[src/rtl/fpu_issue_pkg.sv]
// rtl/fpu_issue_pkg.sv - shared op codes, instruction field layout and FP classification masks
package fpu_issue_pkg;

  localparam logic [1:0] OP_ADD = 2'b00;
  localparam logic [1:0] OP_SUB = 2'b01;
  localparam logic [1:0] OP_DIV = 2'b10;
  localparam logic [1:0] OP_MUL = 2'b11;

  localparam logic [1:0]  FP_MAJOR = 2'b11;
  localparam logic [31:0] NOP_WORD = 32'h0000_0000;

  localparam int OP_MSB  = 31;
  localparam int OP_LSB  = 30;
  localparam int RS1_MSB = 29;
  localparam int RS1_LSB = 25;
  localparam int RS2_MSB = 24;
  localparam int RS2_LSB = 20;
  localparam int MAJ_MSB = 1;
  localparam int MAJ_LSB = 0;

  localparam logic [31:0] EXP_MASK = 32'h7F80_0000;
  localparam logic [31:0] MAN_MASK = 32'h007F_FFFF;

  typedef enum logic [1:0] {IDLE, WAIT, RESP} state_t;

  function automatic logic is_nan(input logic [31:0] v);
    return ((v & EXP_MASK) == EXP_MASK) && ((v & MAN_MASK) != 32'h0);
  endfunction

  function automatic logic is_inf(input logic [31:0] v);
    return ((v & EXP_MASK) == EXP_MASK) && ((v & MAN_MASK) == 32'h0);
  endfunction

endpackage

[src/rtl/fpu_instr_encoder.sv]
// rtl/fpu_instr_encoder.sv - combinational op/rs1/rs2 to 32-bit FP instruction word
module fpu_instr_encoder
  import fpu_issue_pkg::*;
(
  input  logic [1:0]  op,
  input  logic [4:0]  rs1,
  input  logic [4:0]  rs2,
  output logic [31:0] word
);

  // Unlisted bits [19:2] stay zero from the NOP default.
  always_comb begin
    word                   = NOP_WORD;
    word[OP_MSB:OP_LSB]    = op;
    word[RS1_MSB:RS1_LSB]  = rs1;
    word[RS2_MSB:RS2_LSB]  = rs2;
    word[MAJ_MSB:MAJ_LSB]  = FP_MAJOR;
  end

endmodule

[src/rtl/fpu_issue_sequencer.sv]
// rtl/fpu_issue_sequencer.sv - holds an encoded FP instruction for its op latency, then returns the sampled result
module fpu_issue_sequencer
  import fpu_issue_pkg::*;
#(
  parameter int ADDSUB_LAT = 5,
  parameter int MUL_LAT    = 5,
  parameter int DIV_LAT    = 10
) (
  input  logic        clk,
  input  logic        reset,
  input  logic        req_valid,
  output logic        req_ready,
  input  logic [1:0]  req_op,
  input  logic [4:0]  req_rs1,
  input  logic [4:0]  req_rs2,
  output logic [31:0] instruction,
  input  logic [31:0] result,
  output logic        rsp_valid,
  input  logic        rsp_ready,
  output logic [31:0] rsp_data,
  output logic [1:0]  rsp_op,
  output logic        rsp_nan,
  output logic        rsp_inf,
  output logic        busy
);

  if (ADDSUB_LAT < 1 || ADDSUB_LAT > 255 ||
      MUL_LAT    < 1 || MUL_LAT    > 255 ||
      DIV_LAT    < 1 || DIV_LAT    > 255) begin : g_bad_lat
    $error("fpu_issue_sequencer: latency parameters must lie in 1..255");
  end

  state_t      state;
  state_t      state_nxt;
  logic [7:0]  counter;
  logic [1:0]  op_q;
  logic [31:0] enc_word;
  logic [7:0]  lat_m1;
  logic        accept;

  fpu_instr_encoder u_enc (
    .op   (req_op),
    .rs1  (req_rs1),
    .rs2  (req_rs2),
    .word (enc_word)
  );

  // Counter is preloaded with LAT-1 so the word is visible for exactly LAT cycles.
  always_comb begin
    lat_m1 = 8'(ADDSUB_LAT - 1);
    case (req_op)
      OP_ADD, OP_SUB: lat_m1 = 8'(ADDSUB_LAT - 1);
      OP_MUL:         lat_m1 = 8'(MUL_LAT - 1);
      OP_DIV:         lat_m1 = 8'(DIV_LAT - 1);
      default:        lat_m1 = 8'(ADDSUB_LAT - 1);
    endcase
  end

  assign accept = (state == IDLE) && req_valid;

  always_ff @(posedge clk) begin
    if (reset) state <= IDLE;
    else       state <= state_nxt;
  end

  always_comb begin
    state_nxt = state;
    case (state)
      IDLE:    if (req_valid)       state_nxt = WAIT;
      WAIT:    if (counter == 8'd0) state_nxt = RESP;
      RESP:    if (rsp_ready)       state_nxt = IDLE;
      default:                      state_nxt = IDLE;
    endcase
  end

  always_ff @(posedge clk) begin
    if (reset) begin
      instruction <= NOP_WORD;
      counter     <= 8'd0;
      op_q        <= 2'b00;
      rsp_data    <= 32'h0;
      rsp_op      <= 2'b00;
      rsp_nan     <= 1'b0;
      rsp_inf     <= 1'b0;
    end else if (accept) begin
      instruction <= enc_word;
      counter     <= lat_m1;
      op_q        <= req_op;
    end else if (state == WAIT) begin
      if (counter == 8'd0) begin
        // Flags come from the same sample as rsp_data, never the live bus later.
        rsp_data    <= result;
        rsp_op      <= op_q;
        rsp_nan     <= is_nan(result);
        rsp_inf     <= is_inf(result);
        instruction <= NOP_WORD;
      end else begin
        counter <= counter - 8'd1;
      end
    end
  end

  assign req_ready = (state == IDLE);
  assign rsp_valid = (state == RESP);
  assign busy      = (state != IDLE);

endmodule

[config.mk]
export PLATFORM = asap7
export DESIGN_NAME = fpu_issue_sequencer
export DESIGN_NICKNAME = d
export VERILOG_FILES = /design/src/rtl/fpu_issue_pkg.sv /design/src/rtl/fpu_instr_encoder.sv /design/src/rtl/fpu_issue_sequencer.sv
export SDC_FILE = /design/constraint.sdc
export NUM_CORES = 1
export LEC_CHECK = 0
export BUFFER_PORTS_ARGS = -buffer_cell BUFx4_ASAP7_75t_R
export CAP_MARGIN = 5
export CORE_MARGIN = 1
export CORE_UTILIZATION = 46
export CORNER = TC
export CTS_CLUSTER_DIAMETER = 40
export DETAILED_ROUTE_END_ITERATION = 8
export HOLD_SLACK_MARGIN = 12.0
export PLACE_DENSITY = 0.78
export SETUP_SLACK_MARGIN = 20.0
export SLEW_MARGIN = 25
export SYNTH_ARGS = -nofsm -noshare
export SYNTH_HDL_FRONTEND = slang
export SYNTH_SLANG_ARGS = --single-unit
export TNS_END_PERCENT = 5
[constraint.sdc]
# times in ps, capacitances in fF
create_clock -name clk -period 230 [get_ports clk]
set_input_delay 23 -clock clk [delete_from_list [all_inputs] [get_ports clk]]
set_output_delay 23 -clock clk [all_outputs]
set_load 5 [all_outputs]
[asap7_excerpts/config.mk]
# From asap7/config.mk (excerpt)
# The design's config.mk overrides what is set with ?=.
export DONT_USE_CELLS          = *x1p*_ASAP7* *xp*_ASAP7*
export DONT_USE_CELLS          += SDF* ICG*
export MIN_ROUTING_LAYER       ?= M2
export MIN_CLK_ROUTING_LAYER   ?= M4
export MAX_ROUTING_LAYER       ?= M7
[asap7_excerpts/tech.lef]
# From asap7/lef/asap7_tech_1x_201209.lef (excerpt)
LAYER M1
  TYPE ROUTING ;
  DIRECTION VERTICAL ;
  PITCH 0.036 ;
  WIDTH 0.018 ;
END M1
LAYER M2
  TYPE ROUTING ;
  DIRECTION HORIZONTAL ;
  WIDTH 0.018 ;
  PITCH 0.045 0.036 ;
END M2
LAYER M3
  TYPE ROUTING ;
  DIRECTION VERTICAL ;
  PITCH 0.036 ;
  WIDTH 0.018 ;
END M3
LAYER M4
  TYPE ROUTING ;
  DIRECTION HORIZONTAL ;
  PITCH 0.048 ;
  WIDTH 0.024 ;
END M4
LAYER M5
  TYPE ROUTING ;
  DIRECTION VERTICAL ;
  PITCH 0.048 ;
  WIDTH 0.024 ;
END M5
LAYER M6
  TYPE ROUTING ;
  DIRECTION HORIZONTAL ;
  PITCH 0.064 ;
  WIDTH 0.032 ;
END M6
LAYER M7
  TYPE ROUTING ;
  DIRECTION VERTICAL ;
  PITCH 0.064 ;
  WIDTH 0.032 ;
  TYPE ROUTING ;
  DIRECTION VERTICAL ;
END M7
# From asap7/lef/asap7sc7p5t_28_R_1x_220121a.lef (excerpt)
SITE asap7sc7p5t
  CLASS CORE ;
  SIZE 0.054 BY 0.270 ;
END asap7sc7p5t
[asap7_excerpts/setRC.tcl]
# From asap7/setRC.tcl (excerpt)
# Resistance in kohm and capacitance in fF, per um of wire. Final timing uses extracted values instead.
set_layer_rc -layer M2 -resistance 4.62311E-02 -capacitance 1.84542E-01
set_layer_rc -layer M3 -resistance 3.63251E-02 -capacitance 1.53955E-01
set_layer_rc -layer M4 -resistance 2.03083E-02 -capacitance 1.89434E-01
set_layer_rc -layer M5 -resistance 1.93005E-02 -capacitance 1.71593E-01
set_layer_rc -layer M6 -resistance 1.18619E-02 -capacitance 1.76146E-01
set_layer_rc -layer M7 -resistance 1.25311E-02 -capacitance 1.47030E-01
set_wire_rc -signal -resistance 3.23151E-02 -capacitance 1.73323E-01
set_wire_rc -clock -resistance 5.13971E-02 -capacitance 1.44549E-01
[asap7_excerpts/cells.lib]
/* Parts of the Liberty data used for synthesis and timing (excerpt, values as in the source).
   Cells: for some kinds of gate, the type with the most total area after synthesis. It also covers
   part of the worst setup path after layout. Delay tables are given for some arcs of that path, cut
   to the rows and columns near its slews and loads. Of an arc's conditions, only those that set its
   delay on the path are kept. Units and nominal conditions, the same in each file, are given once.
   Other cells, attributes and tables are omitted. */
/* asap7/lib/NLDM/asap7sc7p5t_INVBUF_RVT_TT_nldm_220122.lib.gz */
library (asap7sc7p5t_INVBUF_RVT_TT_nldm_211120) {
  delay_model : table_lookup;
  capacitive_load_unit (1,ff);
  leakage_power_unit : "1pW";
  time_unit : "1ps";
  voltage_unit : "1V";
  nom_temperature : 25;
  nom_voltage : 0.7;
  operating_conditions (PVT_0P7V_25C) {
    process : 1;
    temperature : 25;
    voltage : 0.7;
  }
  lu_table_template (delay_template_7x7_x1) {
    variable_1 : input_net_transition;
    variable_2 : total_output_net_capacitance;
  }
  cell (BUFx12f_ASAP7_75t_R) {
    area : 0.26244;
    pin (Y) {
      direction : output;
      function : "A";
      timing () {
        related_pin : "A";
        timing_sense : positive_unate;
        timing_type : combinational;
        cell_fall (delay_template_7x7_x1) {
          index_1 ("5, 10, 20, 40");
          index_2 ("11.52, 23.04, 46.08");
          values ( \
            "18.6136, 22.5512, 29.5339", \
            "20.4883, 24.4453, 31.4325", \
            "23.9807, 27.9103, 34.9016", \
            "30.0249, 34.0631, 41.1239" \
          );
        }
      }
    }
    pin (A) {
      direction : input;
      capacitance : 2.34288;
    }
  }
  cell (BUFx6f_ASAP7_75t_R) {
    area : 0.1458;
    pin (Y) {
      direction : output;
      function : "A";
      timing () {
        related_pin : "A";
        timing_sense : positive_unate;
        timing_type : combinational;
        cell_fall (delay_template_7x7_x1) {
          index_1 ("20, 40");
          index_2 ("5.76, 11.52, 23.04");
          values ( \
            "23.4789, 27.2467, 33.9522", \
            "29.6023, 33.501, 40.2615" \
          );
        }
      }
    }
    pin (A) {
      direction : input;
      capacitance : 1.20287;
    }
  }
  cell (INVx1_ASAP7_75t_R) {
    area : 0.04374;
    leakage_power () {
      value : 51.1588;
    }
    pin (Y) {
      direction : output;
      function : "!A";
    }
    pin (A) {
      direction : input;
      capacitance : 0.619928;
    }
  }
}
/* asap7/lib/NLDM/asap7sc7p5t_OA_RVT_TT_nldm_211120.lib.gz */
library (asap7sc7p5t_OA_RVT_TT_nldm_211120) {
  lu_table_template (delay_template_7x7_x1) {
    variable_1 : input_net_transition;
    variable_2 : total_output_net_capacitance;
  }
  cell (OA211x2_ASAP7_75t_R) {
    area : 0.11664;
    leakage_power () {
      value : 158.446;
    }
    pin (Y) {
      direction : output;
      function : "(A1 * B * C) + (A2 * B * C)";
      timing () {
        related_pin : "B";
        timing_sense : positive_unate;
        timing_type : combinational;
        when : "(A1 * !A2 * C)";
        cell_rise (delay_template_7x7_x1) {
          index_1 ("5, 10, 20, 40");
          index_2 ("1.44, 2.88");
          values ( \
            "26.8818, 31.0281", \
            "28.1596, 32.3016", \
            "30.5514, 34.6914", \
            "35.2752, 39.3389" \
          );
        }
      }
    }
    pin (A1) {
      direction : input;
      capacitance : 0.488092;
    }
    pin (A2) {
      direction : input;
      capacitance : 0.516908;
    }
    pin (B) {
      direction : input;
      capacitance : 0.393812;
    }
    pin (C) {
      direction : input;
      capacitance : 0.404454;
    }
  }
}
/* asap7/lib/NLDM/asap7sc7p5t_SEQ_RVT_TT_nldm_220123.lib */
library (asap7sc7p5t_SEQ_RVT_TT_nldm_220123) {
  lu_table_template (delay_template_7x7) {
    variable_1 : input_net_transition;
    variable_2 : total_output_net_capacitance;
  }
  cell (DFFHQNx1_ASAP7_75t_R) {
    area : 0.2916;
    leakage_power () {
      value : 229.737;
    }
    pin (QN) {
      direction : output;
      function : "IQN";
      timing () {
        related_pin : "CLK";
        timing_sense : non_unate;
        timing_type : rising_edge;
        cell_rise (delay_template_7x7) {
          index_1 ("10, 20, 40, 80");
          index_2 ("2.88, 5.76, 11.52");
          values ( \
            "61.4278, 74.7336, 98.3684", \
            "64.6866, 77.9935, 101.628", \
            "70.0953, 83.3979, 107.046", \
            "77.5282, 90.8352, 114.478" \
          );
        }
      }
    }
    pin (CLK) {
      direction : input;
      capacitance : 0.474736;
    }
    pin (D) {
      direction : input;
      capacitance : 0.558822;
    }
    ff (IQN,IQNN) {
      clocked_on : "CLK";
      next_state : "!D";
    }
  }
}
/* asap7/lib/NLDM/asap7sc7p5t_SIMPLE_RVT_TT_nldm_211120.lib.gz */
library (asap7sc7p5t_SIMPLE_RVT_TT_nldm_211120) {
  lu_table_template (delay_template_7x7_x1) {
    variable_1 : input_net_transition;
    variable_2 : total_output_net_capacitance;
  }
  cell (NAND2x1_ASAP7_75t_R) {
    area : 0.08748;
    leakage_power () {
      value : 91.2355;
    }
    pin (Y) {
      direction : output;
      function : "(!A) + (!B)";
      timing () {
        related_pin : "B";
        timing_sense : negative_unate;
        timing_type : combinational;
        cell_rise (delay_template_7x7_x1) {
          index_1 ("5, 10, 20, 40");
          index_2 ("0.72, 1.44");
          values ( \
            "8.419, 11.4826", \
            "10.162, 13.1686", \
            "13.3084, 16.7799", \
            "17.7759, 22.5123" \
          );
        }
      }
    }
    pin (A) {
      direction : input;
      capacitance : 0.990183;
    }
    pin (B) {
      direction : input;
      capacitance : 0.990331;
    }
  }
  cell (NAND3x1_ASAP7_75t_R) {
    area : 0.16038;
    pin (Y) {
      direction : output;
      function : "(!A) + (!B) + (!C)";
      timing () {
        related_pin : "B";
        timing_sense : negative_unate;
        timing_type : combinational;
        cell_fall (delay_template_7x7_x1) {
          index_1 ("40, 80");
          index_2 ("0.72, 1.44, 2.88");
          values ( \
            "14.3025, 17.3081, 22.3745", \
            "17.3113, 21.3925, 28.0772" \
          );
        }
      }
    }
    pin (A) {
      direction : input;
      capacitance : 1.29358;
    }
    pin (B) {
      direction : input;
      capacitance : 1.26033;
    }
    pin (C) {
      direction : input;
      capacitance : 1.208;
    }
  }
  cell (OR5x2_ASAP7_75t_R) {
    area : 0.13122;
    pin (Y) {
      direction : output;
      function : "(A) + (B) + (C) + (D) + (E)";
      timing () {
        related_pin : "E";
        timing_sense : positive_unate;
        timing_type : combinational;
        cell_fall (delay_template_7x7_x1) {
          index_1 ("5, 10, 20");
          index_2 ("1.44, 2.88");
          values ( \
            "55.6805, 60.882", \
            "56.8366, 62.0342", \
            "58.7407, 63.9458" \
          );
        }
      }
    }
    pin (A) {
      direction : input;
      capacitance : 0.517105;
    }
    pin (B) {
      direction : input;
      capacitance : 0.469478;
    }
    pin (C) {
      direction : input;
      capacitance : 0.467634;
    }
    pin (D) {
      direction : input;
      capacitance : 0.469152;
    }
    pin (E) {
      direction : input;
      capacitance : 0.506193;
    }
  }
}
### Yosys cells after proc, flatten, opt, wreduce, memory -nomap -nowiden

Index checks and enable logic that the tools add are counted.

| cells by class | value |
|---|---|
| reductions and logical operators | 16 |
| equal/unequal tests | 10 |
| bitwise gates (word level) | 1 |
| $add $sub $neg | 1 |
| mux-type cells | 11 |

Operators by type and width:

| kind | count |
|---|---|
| 32-bit two-way mux | 3 |
| 32-bit zero test | 1 |
| 32-bit nonzero test | 1 |
| 8-bit two-way mux | 3 |
| 8-bit one-hot mux with 2 select lines | 1 |
| 8-bit equality test, second input constant | 1 |
| 8-bit zero test | 1 |
| 8-bit by 1-bit subtractor with 8-bit output, second input constant | 1 |
| 2-bit equality test, second input constant | 3 |
| 2-bit two-way mux | 3 |
| 2-bit != test, second input constant | 3 |
| 2-bit one-hot mux with 3 select lines | 1 |
| 3-bit AND reduction | 2 |
| 2-bit nonzero test | 3 |
| 2-bit by 1-bit equality test with 1-bit output, second input constant | 2 |
| 2-bit zero test | 2 |
| 2-bit AND reduction | 2 |
| 1-bit logical AND | 3 |
| 3-bit OR reduction | 1 |
| 2-bit by 1-bit != test with 1-bit output, second input constant | 1 |
| 1-bit NOT | 1 |

| storage, ports and cells | value |
|---|---|
| output and inout port bits | 71 |
| logic and storage cells | 47 |
| flip-flop bits (word level) | 62 |
| input port bits | 48 |

### Depth between registers and ports, before layout

| logic depth | value |
|---|---|
| depth in word-level cells | 4 |
| depth in mapped cells | 7 |
| mapped depth without buffers | 5 |

### Modules after synthesis

Synthesis repeated with hierarchy kept, for this count alone.

| second synthesis, totals | value |
|---|---|
| cell total of the unflattened synthesis | 463 |
| area, all modules | 58.510 um^2 |

Modules (own cells, without submodules):

| module | cells each | area an instance (um^2) | instances | sequential area each (um^2) |
|---|---|---|---|---|
| fpu_issue_sequencer | 429 | 56.089 | 1 | 23.328 |
| fpu_instr_encoder | 34 | 2.420 | 1 | 0.000 |

### Least setup slack after synthesis

No wires, ideal clock.

| timing path | value |
|---|---|
| path kind | register -> register |
| start | reg state[0] |
| end | reg counter[0] |
| path slack | -22.9 ps |
| clock period less this slack | 252.9 ps |
| library setup time | 20.4 ps |
| buffers on the path | 0 |
| stages on the path, launching flop included | 6 |
| data required time | 209.6 ps |
| data arrival time | 232.4 ps |
| cell sequence | DFFHQNx1 -> NAND2x1 -> INVx1 -> NAND2x1 -> AND3x1 -> AO221x1 |

| on the way | value |
|---|---|
| cells in the longest elaborated chain, start to end | 4 |
| elaborated cells between the ends (all ways) | 7 |
| those cells by class | eq/ne (2); mux (1); reduce/logical (4) |

Ends and longest elaborated chain:

| what | line | source |
|---|---|---|
| start: declaration | fpu_issue_sequencer.sv:33 | `state_t state;` |
| start signal: assignment | fpu_issue_sequencer.sv:63 | `else state <= state_nxt;` |
| 2-bit zero test (*) | n/a |  |
| via req_ready | fpu_issue_sequencer.sv:12 | `output logic req_ready,` |
| 1-bit logical AND (*) | fpu_issue_sequencer.sv:59 | `assign accept = (state == IDLE) && req_valid;` |
| 2-bit != test (no line) or 2-bit nonzero test (tied branches) | n/a |  |
| 2-bit AND reduction (no line) | n/a |  |
| end signal: assignment | fpu_issue_sequencer.sv:87 | `counter <= lat_m1;` |
| end signal: assignment | fpu_issue_sequencer.sv:98 | `counter <= counter - 8'd1;` |
| end: declaration | fpu_issue_sequencer.sv:35 | `logic [7:0] counter;` |

Mark *: on every way through the listed nets, which the timed path passes. The rest lies on a longest branch.
A chain may end at the register's enable or synchronous reset.

### Worst setup path after layout

| timing path | value |
|---|---|
| start | reg counter[4] |
| end | reg rsp_data[19] |

| on the way | value |
|---|---|
| cells in the longest elaborated chain, start to end | 2 |

Ends and longest elaborated chain:

| what | line | source |
|---|---|---|
| 8-bit zero test | fpu_issue_sequencer.sv:90 | `if (counter == 8'd0) begin` |
| 3-bit AND reduction (no line) | n/a |  |
| end signal: assignment | fpu_issue_sequencer.sv:92 | `rsp_data <= result;` |
| end: declaration | fpu_issue_sequencer.sv:20 | `output logic [31:0] rsp_data,` |

Every way passes these cells.

### Cells and area after synthesis, for the excerpt's cell types

Cells by type:

| library cell | count | total area (um^2) |
|---|---|---|
| DFFHQNx1 | 61 | 17.788 |
| NAND2x1 | 50 | 4.374 |
| OA211x2 | 34 | 3.966 |
| INVx1 | 54 | 2.362 |
| BUFx12f | 4 | 1.050 |
| BUFx6f | 3 | 0.437 |
| NAND3x1 | 1 | 0.160 |
| other types (25) | 129 | 12.845 |
| all cells | 336 | 42.982 |

### Cell delays on the worst setup path of the routed design

Loads are pin plus wire capacitance. Wire resistance can move a delay away from a plain table lookup.

| launch | value |
|---|---|
| path kind | register -> register |
| launch clock arrival | 61.6 ps |

Arcs:

| library cell | arc | edges | wire delay to the input (ps) | input slew (ps) | fanout | output load (fF) | arc delay (ps) | output arrival (ps) |
|---|---|---|---|---|---|---|---|---|
| DFFHQNx1 | CLK -> QN | rise -> rise | 0.0 | 30.6 | 4 | 3.69 | 71.1 | 132.8 |
| NAND3x1 | B -> Y | rise -> fall | 0.5 | 45.0 | 1 | 0.97 | 15.7 | 149.0 |
| OR5x2 | E -> Y | fall -> fall | 0.1 | 18.3 | 2 | 2.29 | 61.4 | 210.6 |
| BUFx6f | A -> Y | fall -> fall | 0.2 | 23.3 | 4 | 7.70 | 25.5 | 236.3 |
| BUFx12f | A -> Y | fall -> fall | 0.4 | 14.4 | 10 | 12.10 | 21.2 | 257.9 |
| NAND2x1 | B -> Y | fall -> rise | 2.8 | 15.8 | 1 | 0.54 | 11.2 | 271.9 |
| OA211x2 | B -> Y | rise -> rise | 0.0 | 16.7 | 1 | 1.06 | 28.6 | 300.5 |

| at the end point | value |
|---|---|
| data arrival time | 300.7 ps |
| data required time | 279.3 ps |
| path slack | -21.4 ps |

==> impl_metrics.env <==
export IMPL_worst_pin_slew_ps=66.9
export IMPL_die_h_um=11.7
export IMPL_cts_buffers_inserted=9
export IMPL_synth_area_per_cell_um2=0.128
export IMPL_drtPass1Iterations=3
export IMPL_drt_initial_drc_count=72
export IMPL_hold_viol=0
export IMPL_use_m3_pct=18.6
export IMPL_reg2reg_depth=6
export IMPL_tritoncts="built"
export IMPL_start_util_pct=47.3
export IMPL_fin_total_pwr_mw=1.04
export IMPL_critPathMaxFanout=10
export IMPL_final_setup_viol_count=57
export IMPL_cts_root_buf="BUFx2"
export IMPL_synth_cells=336
export IMPL_hp_start="req_valid"
export IMPL_fin_crit_ps=251
export IMPL_rr_endpoint="rsp_data[19]"
export IMPL_syn_to_final_growth_pct=51.0
export IMPL_grt_pass1_wl_um=1640
export IMPL_rows=35
export IMPL_grt_use_total_pct=9.33
export IMPL_numPortBuffers=100
export IMPL_violations="setup timing"
export IMPL_maxCapViolCount=0
export IMPL_htree_num_levels=3
export IMPL_grt_pass1_vias=3593
export IMPL_cp_arrival_ps=301
export IMPL_drc_errors=0
export IMPL_peakVddDrop_v=0.00508
export IMPL_slew_headroom_pct=79.1
export IMPL_wirelength_um=1060
export IMPL_ys_ff_latch=61
export IMPL_die_w_um=11.7
export IMPL_rsz0062_at_grt="yes"
export IMPL_synth_area_um2=43.0
export IMPL_preCtsSetupSlack_ps=-15.1
export IMPL_clock_latency_ps=62
export IMPL_fin_nets=603
export IMPL_report_final_slew_viol_count=0
export IMPL_overflow=0
export IMPL_min_period_over_period_pct=109
export IMPL_fin_skew_ps=5.09
export IMPL_start_kind="flip-flop"
export IMPL_hp_class="in2reg"
export IMPL_vias_per_cell=6.00
export IMPL_rrSetupSlack_ps=-21
export IMPL_cts_buffer_depth=2
export IMPL_yosysSeqAreaShare_pct=41.4
export IMPL_drive_above_1_share_pct=55.4
export IMPL_final_common_cell="BUFx2"
export IMPL_min_path_cells=5
export IMPL_die_area_um2=136
export IMPL_instances_no_fill=630
export IMPL_io_pins=119
export IMPL_clock_sinks=61
export IMPL_endpoint_kind="flip-flop"
export IMPL_wl_per_cell_um=1.69
export IMPL_grt_use_m2_pct=19.0
export IMPL_yosysUniqueCellTypes=32
export IMPL_globalplace_congestion=0.535
export IMPL_grtUsagem4_pct=3.96
export IMPL_coreArea_um2=90.8
export IMPL_dp_final_hpwl_um=649
export IMPL_ys_async_sr_fraction_pct=0
export IMPL_n_antenna_cell=0
export IMPL_clk_pin_slew_ps=31
export IMPL_grt_start_max_net_pins=42
export IMPL_min_to="counter[3]"
export IMPL_layout_common_cells="104 x BUFx2, 97 x BUFx4, 59 x DFFHQNx1"
export IMPL_worstPathRequired_ps=279
export IMPL_power_leakage_nw=66.0
export IMPL_r2r_start="counter[4]"
export IMPL_ys_warn_count=1
export IMPL_top_usage_layer="M2"
export IMPL_crit_type="reg2reg"
export IMPL_vias=3780
export IMPL_dp_cells=508
export IMPL_max_clock_freq_mhz=3980
export IMPL_antenna_left=0
export IMPL_timing_final_ws_setup_ps=-21.4
export IMPL_outcome="finished, violations left"
export IMPL_synth_ff_type="DFFHQNx1"
export IMPL_power_density_mw_per_mm2=16100
## routing by layer
| metal | vias to the layer above | routed length, um | share of wire (%) |
|---|---|---|---|
| M6 | 0 | 0 | 0 |
| M7 | - | 0 | 0 |
| M2 | 1939 | 385 | 36 |
| M5 | 0 | 56 | 5.3 |
| M3 | 268 | 508 | 48 |
| M1 | 1507 | - | - |
| M4 | 66 | 112 | 11 |
## registers in the layout, summed over array words and instances (netlist names)
name / cells
counter: 8
instruction: 13
op_q: 2
rsp_data: 32
rsp_inf: 1
rsp_nan: 1
rsp_op: 2
state: 2
## cells in the mapped netlist (2+ instances only)
| master | count | area share, % |
|---|---|---|
| AOI21x1 | 17 | 4.6 |
| BUFx6f | 3 | 1.0 |
| OR5x1 | 3 | 0.81 |
| NAND2x1 | 50 | 10 |
| BUFx3 | 3 | 0.61 |
| AND3x1 | 11 | 2.2 |
| OA21x2 | 7 | 1.7 |
| NOR2x1 | 5 | 1.0 |
| DFFHQNx1 | 61 | 41 |
| BUFx12f | 4 | 2.4 |
| BUFx4f | 4 | 1.1 |
| AO21x1 | 3 | 0.61 |
| OR4x1 | 5 | 1.2 |
| AND2x2 | 7 | 1.4 |
| OA211x2 | 34 | 9.2 |
| BUFx2 | 27 | 4.6 |
| INVx1 | 54 | 5.5 |
| AOI211x1 | 3 | 1.2 |
| NOR3x1 | 2 | 0.75 |
| AND4x1 | 6 | 1.4 |
| OR3x1 | 16 | 3.3 |
## worst max-delay path, stage by stage, from the launching register on
cell and delay [ps]:
DFFHQNx1 71, NAND3x1 16, OR5x2 61, BUFx6f 25, BUFx12f 21, NAND2x1 11
OA211x2 29
## report_power, final
group	switching [mW]	internal (mW)	leakage [nW]
logic	0.209	0.215	50.6
clock network	0.116	0.0986	1.72
registers	0.0286	0.377	13.7
total	0.353	0.690	66.0
## through the flow
step	hold slack, ps	cell area, um2	util, %	TNS, ps
after floorplan	32.5	44.1	-	-190
after global placement	50.0	54.6	60.1	-412
after detailed placement	50.0	54.6	60.1	-527
after CTS	12.4	63.8	70.3	-624
after global routing	12.8	64.9	71.4	-1064
final	16.1	64.9	71.4	-787
## what timing repair did
| item | CTS | global route |
|---|---|---|
| gates cloned | 5 | 0 |
| pin swaps | 13 | 3 |
| setup buffers | 7 | 0 |
| endpoints found under the hold margin | 53 | 14 |
| hold buffers | 80 | 14 |
| setup endpoints to repair | 64 | 63 |
| resized for setup | 24 | 1 |
## worst max path at each step
stage,start,to,cells past startpoint
after floorplan,counter[5],rsp_data[10],6
after global placement,counter[0],rsp_op[0],4
after detailed placement,counter[3],rsp_data[13],5
after CTS,state[1],rsp_data[10],7
after global routing,counter[3],rsp_data[19],6
final,counter[4],rsp_data[19],6
## kinds of logic after synthesis
kind of cell           synth area share [%]
AO/OA/AOI/OAI                          18.3
XOR/XNOR                              0.373
buffers and inverters                  15.4
flip-flops                             41.4
other                                 0.102
AND/OR/NAND/NOR                        24.5
## area by class of cell
cell class	count	area [um2]
flip-flops and latches	61	17.8
clock inverters	2	0.146
repair buffers	232	21.5
clock buffers	14	1.37
well taps	70	2.04
multi-input cells	178	18.8
tie cells	18	0.787
fillers	421	25.9
inverters	55	2.45
Power figures use the tool's default switching activity.
